--- src/rtl/cpipe1_stage.sv ---
`default_nettype none
// ============================================================================
// Module   : cpipe1_stage
// Brief    : Control-pipeline stage-1 opcode register with reset sequencing,
//            one-entry skid buffer, flush bubble injection and flush counter.
// Revision : 1.0 - initial release
// ============================================================================
module cpipe1_stage #(
    parameter int            OPW           = 8,
    parameter logic [OPW-1:0] NOP_OP       = 8'h20,
    parameter int            RST_CYCLES    = 4,
    parameter int            FLUSH_BUBBLES = 2,
    parameter int            CNTW          = 16
) (
    input  logic            CLK,
    input  logic            RESET,
    input  logic            WAIT,
    input  logic            instr_valid,
    input  logic [OPW-1:0]  instr_op,
    output logic            instr_ready,
    input  logic            CPIPE1load1,
    input  logic            CPIPE1flush,
    input  logic            trap,
    output logic [OPW-1:0]  CPIPE1s,
    output logic            cpipe1_valid,
    output logic [CNTW-1:0] flush_events
);

    typedef enum logic [1:0] {
        S_INIT  = 2'd0,
        S_RUN   = 2'd1,
        S_FLUSH = 2'd2
    } state_t;

    localparam logic [3:0] c_rst_cnt   = 4'(RST_CYCLES - 1);
    localparam logic [3:0] c_flush_cnt = 4'(FLUSH_BUBBLES - 1);

    state_t          r_state;
    logic [3:0]      r_cnt;
    logic            r_skid_full;
    logic [OPW-1:0]  r_skid_data;
    logic [OPW-1:0]  r_op;
    logic            r_valid;
    logic [CNTW-1:0] r_flush_events;

    logic w_accept;
    logic w_flush;
    logic w_adv;

    assign instr_ready  = (r_state == S_RUN) & ~r_skid_full;
    assign w_accept     = instr_valid & instr_ready;
    assign w_flush      = (CPIPE1flush | trap) & ~WAIT;
    assign w_adv        = ~WAIT & CPIPE1load1;

    assign CPIPE1s      = r_op;
    assign cpipe1_valid = r_valid;
    assign flush_events = r_flush_events;

    always_ff @(posedge CLK) begin
        if (RESET) begin
            r_state        <= S_INIT;
            r_cnt          <= c_rst_cnt;
            r_skid_full    <= 1'b0;
            r_skid_data    <= NOP_OP;
            r_op           <= NOP_OP;
            r_valid        <= 1'b0;
            r_flush_events <= '0;
        end else begin
            case (r_state)
                S_INIT: begin
                    // Countdown deliberately ignores WAIT so startup length is fixed.
                    r_op    <= NOP_OP;
                    r_valid <= 1'b0;
                    if (r_cnt == 4'd0) begin
                        r_state <= S_RUN;
                    end else begin
                        r_cnt <= r_cnt - 4'd1;
                    end
                end
                S_RUN: begin
                    if (w_flush) begin
                        r_op        <= NOP_OP;
                        r_valid     <= 1'b0;
                        r_skid_full <= 1'b0;
                        if (~&r_flush_events) begin
                            r_flush_events <= r_flush_events + 1'b1;
                        end
                        r_state <= S_FLUSH;
                        r_cnt   <= c_flush_cnt;
                    end else if (w_adv) begin
                        if (r_skid_full) begin
                            r_op        <= r_skid_data;
                            r_valid     <= 1'b1;
                            r_skid_full <= 1'b0;
                        end else if (w_accept) begin
                            r_op    <= instr_op;
                            r_valid <= 1'b1;
                        end else begin
                            r_op    <= NOP_OP;
                            r_valid <= 1'b0;
                        end
                    end else if (w_accept) begin
                        // Stalled or decoder holding: park the opcode in the skid.
                        r_skid_data <= instr_op;
                        r_skid_full <= 1'b1;
                    end
                end
                S_FLUSH: begin
                    r_op    <= NOP_OP;
                    r_valid <= 1'b0;
                    if (~WAIT) begin
                        if (r_cnt == 4'd0) begin
                            r_state <= S_RUN;
                        end else begin
                            r_cnt <= r_cnt - 4'd1;
                        end
                    end
                end
                default: begin
                    r_state <= S_INIT;
                    r_cnt   <= c_rst_cnt;
                end
            endcase
        end
    end

endmodule
`default_nettype wire

--- config.mk ---
export PLATFORM = asap7
export DESIGN_NAME = cpipe1_stage
export DESIGN_NICKNAME = d
export VERILOG_FILES = /design/src/rtl/cpipe1_stage.sv
export SDC_FILE = /design/constraint.sdc
export NUM_CORES = 1
export LEC_CHECK = 0
export BUFFER_PORTS_ARGS = -buffer_cell BUFx2_ASAP7_75t_R
export CAP_MARGIN = 25
export CORE_AREA = 3 3 11.4 11.6
export CORNER = BC
export CTS_BUF_LIST = BUFx16f_ASAP7_75t_R
export CTS_CLUSTER_DIAMETER = 10
export CTS_CLUSTER_SIZE = 20
export DETAILED_ROUTE_END_ITERATION = 12
export DIE_AREA = 0 0 14.4 14.6
export PLACE_DENSITY = 0.72
export SETUP_SLACK_MARGIN = 50.0
export SLEW_MARGIN = 15
export SYNTH_ARGS = -nofsm -noshare
export SYNTH_HDL_FRONTEND = slang
export SYNTH_SLANG_ARGS = --single-unit
--- constraint.sdc ---
# times in ps, capacitances in fF
create_clock -name CLK -period 370 [get_ports CLK]
set_input_delay 18.5 -clock CLK [delete_from_list [all_inputs] [get_ports CLK]]
set_output_delay 18.5 -clock CLK [all_outputs]
set_load 1 [all_outputs]
--- asap7_excerpts/config.mk ---
# Some lines of asap7/config.mk
# A value set with ?= is a default, which the design's own settings replace.
export DONT_USE_CELLS          = *x1p*_ASAP7* *xp*_ASAP7*
export DONT_USE_CELLS          += SDF* ICG*
export IO_PLACER_H             ?= M4
export IO_PLACER_V             ?= M5
export MIN_ROUTING_LAYER       ?= M2
export MIN_CLK_ROUTING_LAYER   ?= M4
export MAX_ROUTING_LAYER       ?= M7
--- asap7_excerpts/tech.lef ---
# Some lines of asap7/lef/asap7_tech_1x_201209.lef
LAYER M2
  TYPE ROUTING ;
  DIRECTION HORIZONTAL ;
  WIDTH 0.018 ;
  PITCH 0.045 0.036 ;
END M2
LAYER M3
  TYPE ROUTING ;
  DIRECTION VERTICAL ;
  PITCH 0.036 ;
  WIDTH 0.018 ;
END M3
LAYER M4
  TYPE ROUTING ;
  DIRECTION HORIZONTAL ;
  PITCH 0.048 ;
  WIDTH 0.024 ;
END M4
LAYER M5
  TYPE ROUTING ;
  DIRECTION VERTICAL ;
  PITCH 0.048 ;
  WIDTH 0.024 ;
END M5
LAYER M6
  TYPE ROUTING ;
  DIRECTION HORIZONTAL ;
  PITCH 0.064 ;
  WIDTH 0.032 ;
END M6
LAYER M7
  TYPE ROUTING ;
  DIRECTION VERTICAL ;
  PITCH 0.064 ;
  WIDTH 0.032 ;
  TYPE ROUTING ;
  DIRECTION VERTICAL ;
END M7
# Some lines of asap7/lef/asap7sc7p5t_28_R_1x_220121a.lef
SITE asap7sc7p5t
  CLASS CORE ;
  SIZE 0.054 BY 0.270 ;
END asap7sc7p5t
--- asap7_excerpts/setRC.tcl ---
# Some lines of asap7/setRC.tcl
# Resistance in kohm and capacitance in fF, per um of wire. Final timing uses extracted values instead.
set_layer_rc -layer M2 -resistance 4.62311E-02 -capacitance 1.84542E-01
set_layer_rc -layer M3 -resistance 3.63251E-02 -capacitance 1.53955E-01
set_layer_rc -layer M4 -resistance 2.03083E-02 -capacitance 1.89434E-01
set_layer_rc -layer M5 -resistance 1.93005E-02 -capacitance 1.71593E-01
set_layer_rc -layer M6 -resistance 1.18619E-02 -capacitance 1.76146E-01
set_layer_rc -layer M7 -resistance 1.25311E-02 -capacitance 1.47030E-01
set_wire_rc -signal -resistance 3.23151E-02 -capacitance 1.73323E-01
set_wire_rc -clock -resistance 5.13971E-02 -capacitance 1.44549E-01
--- asap7_excerpts/cells.lib ---
/* An excerpt, not the whole library; the values are those that the flow read. Cells: for some kinds
   of gate, the type with the most total area after synthesis (run 1). It also covers part of the
   worst setup path after layout (run 1). Some of that path's arcs have their delay table, with only
   the index points near the path's slews and loads. Of an arc's conditions, only those that set its
   delay on the path are kept. Further tables are examples, with their first few index points only.
   Units and nominal conditions, the same in each file, are given once. Everything else is left out.
   */
/* asap7/lib/NLDM/asap7sc7p5t_INVBUF_RVT_FF_nldm_220122.lib.gz */
library (asap7sc7p5t_INVBUF_RVT_FF_nldm_211120) {
  delay_model : table_lookup;
  capacitive_load_unit (1,ff);
  leakage_power_unit : "1pW";
  time_unit : "1ps";
  voltage_unit : "1V";
  input_threshold_pct_fall : 50;
  input_threshold_pct_rise : 50;
  nom_temperature : 0;
  nom_voltage : 0.77;
  output_threshold_pct_fall : 50;
  output_threshold_pct_rise : 50;
  slew_lower_threshold_pct_fall : 10;
  slew_lower_threshold_pct_rise : 10;
  slew_upper_threshold_pct_fall : 90;
  slew_upper_threshold_pct_rise : 90;
  operating_conditions (PVT_0P77V_0C) {
    process : 1;
    temperature : 0;
    voltage : 0.77;
  }
  lu_table_template (delay_template_7x7_x1) {
    variable_1 : input_net_transition;
    variable_2 : total_output_net_capacitance;
  }
  cell (INVx1_ASAP7_75t_R) {
    area : 0.04374;
    pin (Y) {
      direction : output;
      function : "!A";
      max_capacitance : 46.08;
      timing () {
        related_pin : "A";
        timing_sense : negative_unate;
        timing_type : combinational;
        cell_rise (delay_template_7x7_x1) {
          index_1 ("40, 80");
          index_2 ("11.52, 23.04");
          values ( \
            "45.8807, 76.0423", \
            "59.6935, 89.9615" \
          );
        }
      }
    }
    pin (A) {
      direction : input;
      capacitance : 0.683716;
    }
  }
}
/* asap7/lib/NLDM/asap7sc7p5t_OA_RVT_FF_nldm_211120.lib.gz */
library (asap7sc7p5t_OA_RVT_FF_nldm_211120) {
  lu_table_template (delay_template_7x7_x1) {
    variable_1 : input_net_transition;
    variable_2 : total_output_net_capacitance;
  }
  cell (OA211x2_ASAP7_75t_R) {
    area : 0.11664;
    pin (Y) {
      direction : output;
      function : "(A1 * B * C) + (A2 * B * C)";
      max_capacitance : 92.16;
      timing () {
        related_pin : "B";
        timing_sense : positive_unate;
        timing_type : combinational;
        when : "(A1 * !A2 * C)";
        cell_rise (delay_template_7x7_x1) {
          index_1 ("40, 80");
          index_2 ("1.44, 2.88, 5.76");
          values ( \
            "26.4805, 29.3783, 34.2161", \
            "31.1731, 34.1676, 39.0616" \
          );
        }
      }
    }
    pin (A1) {
      direction : input;
      capacitance : 0.541166;
    }
    pin (A2) {
      direction : input;
      capacitance : 0.570419;
    }
    pin (B) {
      direction : input;
      capacitance : 0.437017;
    }
    pin (C) {
      direction : input;
      capacitance : 0.447261;
    }
  }
  cell (OA21x2_ASAP7_75t_R) {
    area : 0.10206;
    leakage_power () {
      value : 118.393;
    }
    pin (Y) {
      direction : output;
      function : "(A1 * B) + (A2 * B)";
      max_capacitance : 92.16;
      timing () {
        related_pin : "A2";
        timing_sense : positive_unate;
        timing_type : combinational;
        cell_rise (delay_template_7x7_x1) {
          index_1 ("5, 10, 20");
          index_2 ("1.44, 2.88, 5.76");
          values ( \
            "15.2143, 17.7537, 22.1247", \
            "16.5926, 19.1316, 23.4977", \
            "19.3188, 21.8512, 26.2193" \
          );
        }
      }
    }
    pin (A1) {
      direction : input;
      capacitance : 0.618357;
    }
    pin (A2) {
      direction : input;
      capacitance : 0.64849;
    }
    pin (B) {
      direction : input;
      capacitance : 0.636321;
    }
  }
}
/* asap7/lib/NLDM/asap7sc7p5t_SIMPLE_RVT_FF_nldm_211120.lib.gz */
library (asap7sc7p5t_SIMPLE_RVT_FF_nldm_250407) {
  lu_table_template (delay_template_7x7) {
    variable_1 : input_net_transition;
    variable_2 : total_output_net_capacitance;
  }
  cell (AND4x1_ASAP7_75t_R) {
    area : 0.10206;
    pin (Y) {
      direction : output;
      function : "(A * B * C * D)";
      max_capacitance : 46.08;
      timing () {
        related_pin : "B";
        timing_sense : positive_unate;
        timing_type : combinational;
        cell_rise (delay_template_7x7) {
          index_1 ("80, 160, 320");
          index_2 ("2.88, 5.76, 11.52, 23.04");
          values ( \
            "38.9708, 47.5331, 63.3393, 93.8658", \
            "46.0885, 54.7429, 70.5113, 101.122", \
            "56.9477, 65.8693, 81.8156, 112.438" \
          );
        }
      }
    }
    pin (A) {
      direction : input;
      capacitance : 0.65759;
    }
    pin (B) {
      direction : input;
      capacitance : 0.613859;
    }
    pin (C) {
      direction : input;
      capacitance : 0.612111;
    }
    pin (D) {
      direction : input;
      capacitance : 0.630056;
    }
  }
  cell (NOR2x1_ASAP7_75t_R) {
    area : 0.08748;
    cell_leakage_power : 45.8729;
    leakage_power () {
      value : 45.8729;
    }
    pin (Y) {
      direction : output;
      function : "(!A * !B)";
      max_capacitance : 46.08;
    }
    pin (A) {
      direction : input;
      capacitance : 1.08944;
    }
    pin (B) {
      direction : input;
      capacitance : 1.10419;
    }
  }
}
/* asap7/lib/NLDM/asap7sc7p5t_SEQ_RVT_FF_nldm_220123.lib */
library (asap7sc7p5t_SEQ_RVT_FF_nldm_220123) {
  lu_table_template (delay_template_7x7) {
    variable_1 : input_net_transition;
    variable_2 : total_output_net_capacitance;
  }
  power_lut_template (passive_power_template_7x1) {
    variable_1 : input_transition_time;
  }
  cell (DFFHQNx1_ASAP7_75t_R) {
    area : 0.2916;
    leakage_power () {
      value : 150.698;
    }
    pin (QN) {
      direction : output;
      function : "IQN";
      max_capacitance : 46.08;
      timing () {
        related_pin : "CLK";
        timing_sense : non_unate;
        timing_type : rising_edge;
        cell_fall (delay_template_7x7) {
          index_1 ("5, 10");
          index_2 ("5.76, 11.52");
          values ( \
            "50.4255, 65.2031", \
            "51.954, 66.7169" \
          );
        }
      }
    }
    pin (CLK) {
      direction : input;
      capacitance : 0.52201;
      internal_power () {
        when : "(!D * !QN)";
        fall_power (passive_power_template_7x1) {
          index_1 ("5, 10, 20");
          values ( \
            "0.729938, 0.724046, 0.718802" \
          );
        }
      }
    }
    pin (D) {
      direction : input;
      capacitance : 0.62135;
    }
    ff (IQN,IQNN) {
      clocked_on : "CLK";
      next_state : "!D";
    }
  }
}
Word level (Yosys, flattened, before mapping)
Cells that the tools add are included.
Word-level totals
  bits of input ports: 15
  register bits: 40
Cells by class
  bitwise operators: 10
  $add $sub $neg: 2
  reduce and logical (&&, ||, !) cells: 11
  mux-type cells: 21
  equality and inequality tests: 5
Operators by type and width (count)
  $mux W8: 4
  $add A16 B1 Y16 const B: 1
  $pmux W8 S2: 1
  $reduce_and A16 Y1: 1
  $mux W4: 3
  $pmux W4 S3: 1
  $mux W1: 7
  $mux W2: 3
  $pmux W2 S3: 1
  $reduce_and A2 Y1: 3
  $not A1 Y1: 5
  $and A1 B1 Y1: 4
  $logic_not A4 Y1: 1
  $ne A2 B2 Y1 const B: 2
  $reduce_and A4 Y1: 1
  $sub A4 B1 Y4 const B: 1
  $ne A3 B3 Y1 const B: 1
  $reduce_and A3 Y1: 1
  $reduce_bool A3 Y1: 1
  $eq A2 B1 Y1 const B: 1
  $eq A2 B2 Y1 const B: 1
  $logic_not A2 Y1: 1
  $pmux W1 S2: 1
  $reduce_bool A2 Y1: 1
  2 further kinds: 2

Longest topological paths before layout
Gate-level depths: netlist (run 1).
  depth in word-level cells: 8
  depth in mapped cells: 6
  mapped depth without buffers: 4

Least setup slack after synthesis (run 1)
No wires, ideal clock.
  path kind: register -> register
  from: register r_flush_events[14], in the netlist flush_events[14]
  to: register r_flush_events[3], in the netlist flush_events[3]
  arrival time: 181.2 ps
  buffers on the path: 2
  setup slack: 178.7 ps
  stages on the path, launching flop included: 7
  cells stage by stage: DFFHQNx1 -> OR4x1 -> BUFx6f -> OR4x1 -> BUFx6f -> AO21x1 -> OA211x2
On the way
  longest elaborated chain between the ends: 3
RTL lines
  start, declared: RTL line 44  | logic [CNTW-1:0] r_flush_events;
  start signal, assigned: RTL line 86  | r_flush_events <= r_flush_events + 1'b1;
  $reduce_and A16 Y1: RTL line 85  | if (~&r_flush_events) begin
  $not A1 Y1 (no line)
  $reduce_and A3 Y1 (no line)
No other way between the ends.
A chain may end at the register's enable or synchronous reset.

Worst setup path in the final report (run 1)
  from: register r_state[0]
  to: register r_flush_events[8], in the netlist flush_events[8]
On the way
  longest elaborated chain between the ends: 2
RTL lines
  start, declared: RTL line 38  | state_t r_state;
  start signal, assigned: RTL line 61  | r_state <= S_INIT;
  start signal, assigned: RTL line 75  | r_state <= S_RUN;
  start signal, assigned: RTL line 88  | r_state <= S_FLUSH;
  $eq A2 B1 Y1: RTL line 69  | case (r_state)
  $reduce_and A3 Y1 (no line)
No other way between the ends.

The excerpt's cells in the synthesized netlist (run 1)
Instances and area
  DFFHQNx1: count 40, area of all instances 11.664 sq um
  OA21x2: count 21, area of all instances 2.143 sq um
  NOR2x1: count 23, area of all instances 2.012 sq um
  INVx1: count 44, area of all instances 1.925 sq um
  OA211x2: count 16, area of all instances 1.866 sq um
  AND4x1: count 4, area of all instances 0.408 sq um
  other types (23): count 125, area of all instances 13.968 sq um
  all cells: count 273, area of all instances 33.986 sq um

Slew, load and delay along the final worst setup path (run 1)
Extracted parasitics: loads include the wires, and delays are computed at the effective capacitance, not at the whole load.
Start of the path
  path kind: register -> register
  launch clock arrival: 31.1 ps
Arcs
  DFFHQNx1: arc CLK->QN, edges rise->fall, wire delay to the input 0.0 ps, slew at the input 8.3 ps, fanout 8, load capacitance 6.26 fF, arc delay 52.5 ps, output arrival 83.6 ps
  INVx1: arc A->Y, edges fall->rise, wire delay to the input 0.4 ps, slew at the input 41.9 ps, fanout 23, load capacitance 16.17 fF, arc delay 57.9 ps, output arrival 141.9 ps
  AND4x1: arc B->Y, edges rise->rise, wire delay to the input 1.0 ps, slew at the input 104.2 ps, fanout 11, load capacitance 11.39 fF, arc delay 64.1 ps, output arrival 207.1 ps
  OA211x2: arc B->Y, edges rise->rise, wire delay to the input 1.1 ps, slew at the input 76.6 ps, fanout 2, load capacitance 1.77 fF, arc delay 31.4 ps, output arrival 239.6 ps
  OA21x2: arc A2->Y, edges rise->rise, wire delay to the input 0.1 ps, slew at the input 12.3 ps, fanout 1, load capacitance 0.66 fF, arc delay 15.8 ps, output arrival 255.6 ps
End of the path
  arrival time: 255.6 ps
  data required time: 392.5 ps
  setup slack: 136.8 ps

==> results of run 1 <==
==> area by class of cell <==
cell class	count	area, µm²	share of cell area, %
multi-input combinational	170	18.9	48.5
sequential	40	11.7	30.0
timing repair buffer	40	2.92	7.50
inverter	44	1.92	4.95
tap	60	1.75	4.50
clock buffer	5	1.60	4.12
clock inverter	3	0.175	0.450
==> cells by family (layout without fill, tap and decap cells) <==
| family | after synthesis | after routing | share of synthesized area [%] |
|---|---|---|---|
| simple gates | 91 | 91 | 26.9 |
| buf+inv | 63 | 92 | 10.2 |
| compound gates | 79 | 79 | 28.6 |
| flops | 40 | 40 | 34.3 |
==> layout by cell type (no fill, tap or decap), types with 2 or more instances in the layout <==
master	count
AND2x2	2
AND3x1	9
AND4x1	4
AND5x1	16
AO21x1	18
AO31x2	7
AOI211x1	3
AOI21x1	5
BUFx16f	5
BUFx2	40
DFFHQNx1	40
INVx1	44
INVx2	3
NAND2x1	7
NAND3x1	4
NOR2x1	23
NOR3x1	2
OA211x2	16
OA21x2	21
OA31x2	3
OAI21x1	5
OR2x2	5
OR3x1	9
OR4x1	5
OR5x1	2
==> routing by layer <==
| layer | vias up | track usage (%) |
|---|---|---|
| M1 | 1021 | - |
| M2 | 1322 | 8.57 |
| M3 | 124 | 7.99 |
| M4 | 38 | 1.44 |
| M5 | 0 | 2.08 |
| M6 | 0 | 0 |
| M7 | - | 0 |
==> power by group through the flow <==
| stage | logic [mW] | clock network (mW) | registers, mW |
|---|---|---|---|
| after global placement | 0.0413 | 0 | 0.182 |
| after floorplan | 0.0388 | 0 | 0.179 |
| final | 0.0416 | 0.195 | 0.178 |
| after detailed placement | 0.0414 | 0 | 0.182 |
| after global routing | 0.0437 | 0.201 | 0.178 |
| after CTS | 0.0417 | 0.196 | 0.178 |
==> registers in the layout (all words and copies together) (netlist names) <==
signal,count
CPIPE1s,8
cpipe1_valid,1
flush_events,16
r_cnt,4
r_skid_data,8
r_skid_full,1
r_state,2
==> worst max-delay path: stages (launching register included) <==
cell	delay, ps
DFFHQNx1	53
INVx1	58
AND4x1	64
OA211x2	31
OA21x2	16
==> path summary, 6_finish.rpt <==
kind	start	to	slack (ps)	cells after the start
worst max register to register	r_state[0]	flush_events[8]	137	4
worst min register to register	r_cnt[3]	r_cnt[3]	39	1
worst max-delay path	r_state[0]	flush_events[8]	137	4
worst min-delay path	instr_op[2]	r_skid_data[2]	7	2
==> impl_metrics.csv, run 1 <==
group,metric,value,unit
run_status,status,"finished clean",
synthesis,synth_most_common_cell,"INVx1",
setup_path,cp.arrival,256,ps
clocking,root_buffer,"BUFx16f",
timing,fmax,4290,MHz
synthesis,async_flop_share,0,%
die,rows,30,
finish,syn_to_final_growth,14.4,%
pwr,totalPowerFinal,0.414,mW
finish,finalNonFillerCells,362,
synthesis,synthTopCellsByArea,"DFFHQNx1, OA21x2, NOR2x1",
synthesis,ys.flop_type,"DFFHQNx1",
route,antenna_left,0,
timing,fin_crit_sh,63.0,%
synthesis,synth_common_cells,"INVx1, DFFHQNx1, NOR2x1",
clocking,htree_levels,2,
die,die_w,14.4,µm
clocking,postCtsSetupRepairBufs,0,
synthesis,seq_area_frac_synth,34.3,%
pwr,clockPowerShare,47.0,%
pwr,power_leakage,23.9,nW
pwr,switching_share,24.0,%
timing,final.setup.worst_slack,137,ps
synthesis,synth_cells,273,
route,via_count,2505,
pwr,peakVddDrop,3.26,mV
route,drt-vias-per-instance,6.92,
route,wl_m4,53,µm
timing,slew_viol_final,0,
setup_path,cp_data_required_time,392,ps
route,wl_m2,277,µm
synthesis,synth_top_cell_by_area,"DFFHQNx1",
finish,drive_gt1_share,34.8,%
synthesis,synth_nets,288,
clocking,numCtsBuffers,5,
timing,maxSlewHeadroom,53.6,%
die,die_area,210,µm²
clocking,cts_sinks,40,
clocking,holdBufCountCts,0,
timing,tightest_slew,148,ps
timing,setup_violations,0,
grt,grt_start_max_net_pins,30,
synthesis,synth_cell_type_count,29,
route,initialDrtViolationCount,48,
synthesis,ys_ff_latch,40,
setup_path,cp_max_fo,23,
synthesis,syn-cell-area,34.0,µm²
pwr,internal_power,0.315,mW
synthesis,syn_avg_cell_area,0.124,µm²
die,die_y,14.6,µm
timing,setup_tns,0,ps
grt,grt-ovfl-total,0,
finish,layout.nets,316,
finish,n_antenna_cell,0,
setup_path,path_class,"reg2reg",
placement,dpl.cell_count,354,
die,start_util,50.1,%
setup_path,crit_path_end_kind,"flip-flop",
finish,fill_cells,392,
grt,grt_pass1_wl,1.16,mm
clocking,cts_buffer_depth,2,
placement,port_buffers,40,
placement,gp_congestion,0.527,
placement,place_area,37.1,µm²
placement,dp_hpwl,540,µm
die,core_area,67.8,µm²
pwr,power_frac_seq,42.9,%
route,drc_errors,0,
placement,dp_slack,133,ps
timing,whs,7.20,ps
pwr,cellPowerDensity,10700,nW/µm²
pwr,p_switching,0.0993,mW
finish,design_area,38.9,µm²
clocking,clkLatencyLatePin,33,ps
timing,rsz0062_at_grt,"false",
timing,clock_skew,2.86,ps
synthesis,yosysWarnings,1,
clocking,ctsResizeCount,0,
pwr,combPwrFrac,10.1,%
synthesis,synth_top_area_share,34.3,%
route,dr.max_layer_used,"M5",
route,dr.pass1.iters,4,
clocking,tritoncts,"done",
grt,grt_pass1_vias,2335,
route,wl_m3,339,µm
flow_run,maxCapViolations,0,
worst_hold_path,hp-class,"in2reg",
route,finalWirelength,722,µm
die,ios,41,
grt,grt_usage,4.13,%
timing,finalHoldViolations,0,
timing,finalCriticalPeriod,233,ps
finish,final_util,57.4,%
route,wl_per_cell,1.99,µm
setup_path,cp-start-kind,"flip-flop",
clocking,cts.clk_slew.worst_paths,12,ps
(Power assumes the default switching activity.)
==> inputs of run 2 (changes only) <==
PLACE_DENSITY = 0.74   (was 0.72)
clock period = 203 ps   (was 370 ps; I/O delays follow)
==> run 2 against run 1 <==
Effect of this change:
- total power grew 99%
- die area is the same
- clock skew grew 0.27 ps
- worst hold slack lost 6.0 ps
- critical path depth grew 1
- combinational power grew to 2.6 times the previous value
- non-clock buffer count grew 48
- setup slack lost 110 ps
- critical path type unchanged
- design area grew 17%
- flip-flop and latch count is the same
==> impl_metrics.csv, run 2 (synthesis gave the netlist of run 1 again) <==
group,metric,value,unit
route,wl_m2,304,µm
timing,rsz0062_at_grt,"true",
grt,grt_start_max_net_pins,19,
die,die_w,14.4,µm
setup_path,r2r_start,"flush_events[0]",
die,start_util,50.1,%
die,die_y,14.6,µm
route,wl_per_cell,2.04,µm
setup_path,r2r-end,"flush_events[0]",
pwr,power_leakage,32.8,nW
route,antenna_left,0,
setup_path,cp.arrival,198,ps
route,wl_m3,401,µm
worst_hold_path,hp-class,"in2reg",
finish,largest_reg_flops,16,
grt,grt_usage,4.41,%
flow_run,maxCapViolations,0,
grt,grt_pass1_wl,1.21,mm
placement,place_area,38.9,µm²
timing,whs,1.17,ps
timing,setup_violations,0,
setup_path,cp_data_required_time,226,ps
timing,final.setup.worst_slack,28.0,ps
finish,layout_common_cells,"BUFx2, INVx1, DFFHQNx1, BUFx3, NOR2x1",
finish,drive_gt1_share,47.9,%
route,via_count,2855,
clocking,clkLatencyLatePin,33,ps
timing,fin_crit_sh,86.2,%
finish,layout.nets,367,
die,ios,41,
setup_path,crit_path_end_kind,"flip-flop",
timing,fmax,5720,MHz
clocking,cts_buffer_depth,2,
finish,final_common_cell,"BUFx2",
pwr,p_switching,0.192,mW
worst_hold_path,min_from,"instr_op[1]",
route,drt-vias-per-instance,6.91,
setup_path,cp_max_fo,5,
clocking,cts.clk_slew.worst_paths,9,ps
timing,slew_viol_final,0,
placement,dp_slack,11.8,ps
setup_path,worstPathCellList,"OR5x1 > OR4x1 > BUFx2 > AO21x1 > AOI21x1",
grt,grt-ovfl-total,0,
timing,tightest_slew,76.3,ps
die,core_area,67.8,µm²
timing,clock_skew,3.13,ps
route,dr.pass1.iters,4,
finish,syn_to_final_growth,33.3,%
die,rows,30,
route,finalWirelength,842,µm
pwr,totalPowerFinal,0.826,mW
finish,seq_area,11.7,µm²
route,drc_errors,0,
finish,multiInputGateArea,20.3,µm²
finish,n_antenna_cell,0,
route,dr.max_layer_used,"M5",
pwr,peakVddDrop,9.37,mV
pwr,power_frac_seq,38.8,%
route,wl_m4,93,µm
worst_hold_path,min_delay_path_depth,2,
pwr,combPwrFrac,12.9,%
die,die_area,210,µm²
finish,fill_cells,326,
timing,maxSlewHeadroom,76.1,%
timing,finalHoldViolations,0,
setup_path,slowest_stage,"OR5x1",
pwr,switching_share,23.3,%
clocking,cts_sinks,40,
placement,port_buffers,40,
grt,grt_pass1_vias,2486,
worst_hold_path,whs_endpoint,"r_skid_data[1]",
pwr,cellPowerDensity,18200,nW/µm²
clocking,tritoncts,"done",
setup_path,path_class,"reg2reg",
placement,gp_congestion,0.549,
setup_path,slowest_delay,39,ps
setup_path,cp-start-kind,"flip-flop",
clocking,root_buffer,"BUFx16f",
setup_path,r2r_cells,5,
timing,setup_tns,0,ps
placement,dp_hpwl,557,µm
finish,design_area,45.3,µm²
timing,finalCriticalPeriod,175,ps
route,initialDrtViolationCount,107,
run_status,status,"finished clean",
clocking,htree_levels,2,
setup_path,r2r_slack,28,ps
pwr,clockPowerShare,48.3,%
clocking,numCtsBuffers,5,
pwr,internal_power,0.634,mW
run 2: cell types whose count changed in the layout (fill, tap and decap cells not counted), sizes merged:
cell | before | now
BUF | 45 | 94
AND5 | 16 | 17
AO31 | 7 | 8
AND4 | 5 | 6
INV | 47 | 46
run 2: timing repair:
| item | in CTS | in global routing |
|---|---|---|
| endpoints found under the hold margin | 3 | 0 |
| pin swaps | 5 | 23 |
| setup buffers | 13 | 12 |
| hold buffers | 3 | 0 |
| resized for setup | 12 | 12 |
| cloned | 2 | 4 |
| endpoints found under the setup margin | 38 | 33 |
run 2: layer usage:
layer  GRT usage (%)  vias to the layer above
M7                 0                        -
M6                 0                        0
M5              1.77                        0
M4              1.59                       34
M3              8.36                      188
M2              9.67                     1501
M1                 -                     1132
run 2: layout make-up:
| class | instances | share of cell area [%] |
|---|---|---|
| multi-input combinational | 173 | 44.7 |
| sequential | 40 | 25.8 |
| timing repair buffer | 88 | 16.8 |
| inverter | 44 | 4.34 |
| clock buffer | 6 | 4.25 |
| tap | 60 | 3.86 |
| clock inverter | 2 | 0.225 |
run 2: worst max path at each step:
stage                    start              end  slack, ps  depth (start not counted)
2_1_floorplan  flush_events[9]  flush_events[3]         14                          5
3_3_place_gp   flush_events[4]  flush_events[3]         14                          5
4_1_cts        flush_events[0]  flush_events[3]         27                          5
6_report       flush_events[0]  flush_events[0]         28                          5
5_1_grt        flush_events[0]  flush_events[3]         24                          5
3_5_place_dp   flush_events[4]  flush_events[3]         12                          5
run 2: power groups by stage:
stage	Clock, mW	Combinational (mW)	Sequential (mW)
6_report	0.399	0.107	0.320
3_5_place_dp	0	0.0869	0.328
2_1_floorplan	0	0.0745	0.326
4_1_cts	0.400	0.0960	0.320
3_3_place_gp	0	0.0863	0.328
5_1_grt	0.408	0.111	0.320
run 2: stage by stage:
stage / util (%) / std cells
after floorplan: - / 273
after global placement: 57.4 / 371
after detailed placement: 57.4 / 371
after CTS: 63.4 / 397
after global routing: 66.8 / 413
final: 66.8 / 413
run 2: worst max-delay path, delay by kind of cell, from the launching register on:
family / cells / cell delay (ps)
simple gates: 2 / 74
flops: 1 / 38
compound gates: 2 / 29
buf+inv: 1 / 24
==> inputs of run 3 (changes only) <==
MAX_ROUTING_LAYER = M5   (was unset)
==> run 3 against run 2 <==
Effect of this change:
- critical path depth stayed put
- die area stayed put
- worst hold slack better by 5.0 ps
- critical path type unchanged
- register-to-register slack hardly changed
- global-route usage is 1.7 points higher
- sequential share of layout area is 0.38 points lower
- routed wire length is 4.0% higher
- non-clock buffer count is 7 higher
- highest routed layer unchanged
- design area is 1.5% higher
- setup slack worse by 1.3 ps
- combinational power is 6% higher
- flip-flop and latch count stayed put
==> impl_metrics.csv, run 3 (synthesis gave the netlist of run 1 again) <==
group,metric,value,unit
pwr,internal_power,0.642,mW
setup_path,crit_path_end_kind,"flip-flop",
die,ios,41,
setup_path,r2r_cells,5,
finish,drive_gt1_share,49.2,%
clocking,cts_sinks,40,
finish,finalNonFillerCells,420,
clocking,clkLatencyLatePin,32,ps
route,drc_errors,0,
route,wl_per_cell,2.09,µm
route,antenna_left,0,
timing,fmax,5670,MHz
placement,dp_slack,9.96,ps
grt,grt_start_max_net_pins,19,
die,core_area,67.8,µm²
grt,grt_pass1_vias,2668,
die,start_util,50.1,%
placement,port_buffers,40,
setup_path,cp_data_required_time,232,ps
timing,finalCriticalPeriod,176,ps
placement,dp_hpwl,559,µm
worst_hold_path,whs_endpoint,"r_skid_data[5]",
grt,grt_usage,6.16,%
timing,whs,6.16,ps
finish,syn_to_final_growth,35.3,%
clocking,numCtsBuffers,5,
route,drt-vias-per-instance,6.94,
pwr,clockPowerShare,48.9,%
timing,setup_tns,0,ps
timing,clock_skew,2.04,ps
route,initialDrtViolationCount,102,
die,rows,30,
timing,tightest_slew,81.0,ps
setup_path,path_class,"reg2reg",
finish,layout.nets,374,
timing,setup_violations,0,
die,die_w,14.4,µm
die,die_area,210,µm²
grt,grt-ovfl-total,0,
setup_path,r2r_start,"flush_events[0]",
setup_path,cp-start-kind,"flip-flop",
clocking,tritoncts,"done",
timing,final.setup.worst_slack,26.7,ps
clocking,cts.clk_slew.worst_paths,9,ps
timing,rsz0062_at_grt,"true",
timing,maxSlewHeadroom,74.7,%
placement,dpl.cell_count,371,
timing,fin_crit_sh,86.8,%
route,wl_m2,317,µm
pwr,switching_share,24.2,%
grt,grt_pass1_wl,1.31,mm
pwr,p_switching,0.205,mW
setup_path,r2r-end,"flush_events[3]",
route,finalWirelength,876,µm
placement,gp_congestion,0.603,
route,wl_m4,97,µm
pwr,power_frac_seq,37.8,%
clocking,root_buffer,"BUFx16f",
setup_path,r2r_slack,27,ps
finish,final_util,67.8,%
setup_path,cp.arrival,206,ps
finish,largest_reg_flops,16,
clocking,htree_levels,2,
setup_path,cp_max_fo,5,
finish,final_common_cell,"BUFx2",
route,dr.pass1.iters,4,
finish,n_antenna_cell,0,
worst_hold_path,min_delay_path_depth,4,
die,die_y,14.6,µm
pwr,combPwrFrac,13.4,%
route,via_count,2916,
flow_run,maxCapViolations,0,
pwr,power_leakage,33.3,nW
finish,layout_common_cells,"BUFx2, INVx1, BUFx3, DFFHQNx1, NOR2x1",
timing,slew_viol_final,0,
timing,finalHoldViolations,0,
clocking,cts_buffer_depth,2,
worst_hold_path,hp-class,"in2reg",
run_status,status,"finished clean",
route,wl_m3,420,µm
worst_hold_path,min_from,"instr_op[5]",
pwr,cellPowerDensity,18400,nW/µm²
pwr,peakVddDrop,7.39,mV
-- run 3: cell count changes in the layout (fill, tap and decap cells not counted), sizes merged --
cell  before  now
BUF       94  101
-- run 3: stage by stage --
stage          instance area (µm²)  power [mW]
6_report                      46.0       0.848
5_1_grt                       46.0       0.860
4_1_cts                       44.8       0.840
3_5_place_dp                  38.9       0.415
3_3_place_gp                  38.9       0.414
2_1_floorplan                 34.4       0.400
-- run 3: worst max path at each step --
stage,cells past startpoint,to,startpoint
2_1_floorplan,5,flush_events[3],flush_events[9]
3_3_place_gp,5,flush_events[3],flush_events[4]
3_5_place_dp,5,flush_events[3],flush_events[4]
4_1_cts,5,flush_events[3],flush_events[0]
5_1_grt,5,flush_events[3],flush_events[0]
6_report,5,flush_events[3],flush_events[0]
-- run 3: power by group through the flow --
stage          Combinational, mW  Clock (mW)  Sequential, mW
6_report                   0.113       0.414           0.320
5_1_grt                    0.117       0.422           0.320
4_1_cts                    0.104       0.416           0.320
3_5_place_dp              0.0869           0           0.328
3_3_place_gp              0.0863           0           0.328
2_1_floorplan             0.0745           0           0.326
-- run 3: final cells by class --
type	instances	area, µm²
clock buffers	6	1.92
clock inverters	2	0.190
fillers	334	21.8
inverters	44	1.97
multi-input cells	173	20.3
flip-flops and latches	40	11.7
well taps	60	1.75
repair buffers	95	8.21
-- run 3: what timing repair did --
item                       CTS  global route
hold endpoints to repair     7             0
setup endpoints to repair   38            37
pin swaps                   20            20
hold buffers                 7             0
gates cloned                 4             2
gates resized for setup     18             8
setup buffers               22             6
-- run 3: critical path: stages, from the launching register on --
cell and delay, ps:
DFFHQNx1 38, OR5x1 39, OR4x1 37, BUFx6f 19, AO21x1 15, OA211x2 25
-- run 3: metal layers --
layer | share of wire, % | GRT usage, % | vias up
M7 | 0 | - | -
M6 | 0 | - | 0
M5 | 4.6 | 1.54 | 0
M4 | 11 | 1.93 | 40
M3 | 48 | 9.59 | 192
M2 | 36 | 9.83 | 1538
M1 | - | - | 1146
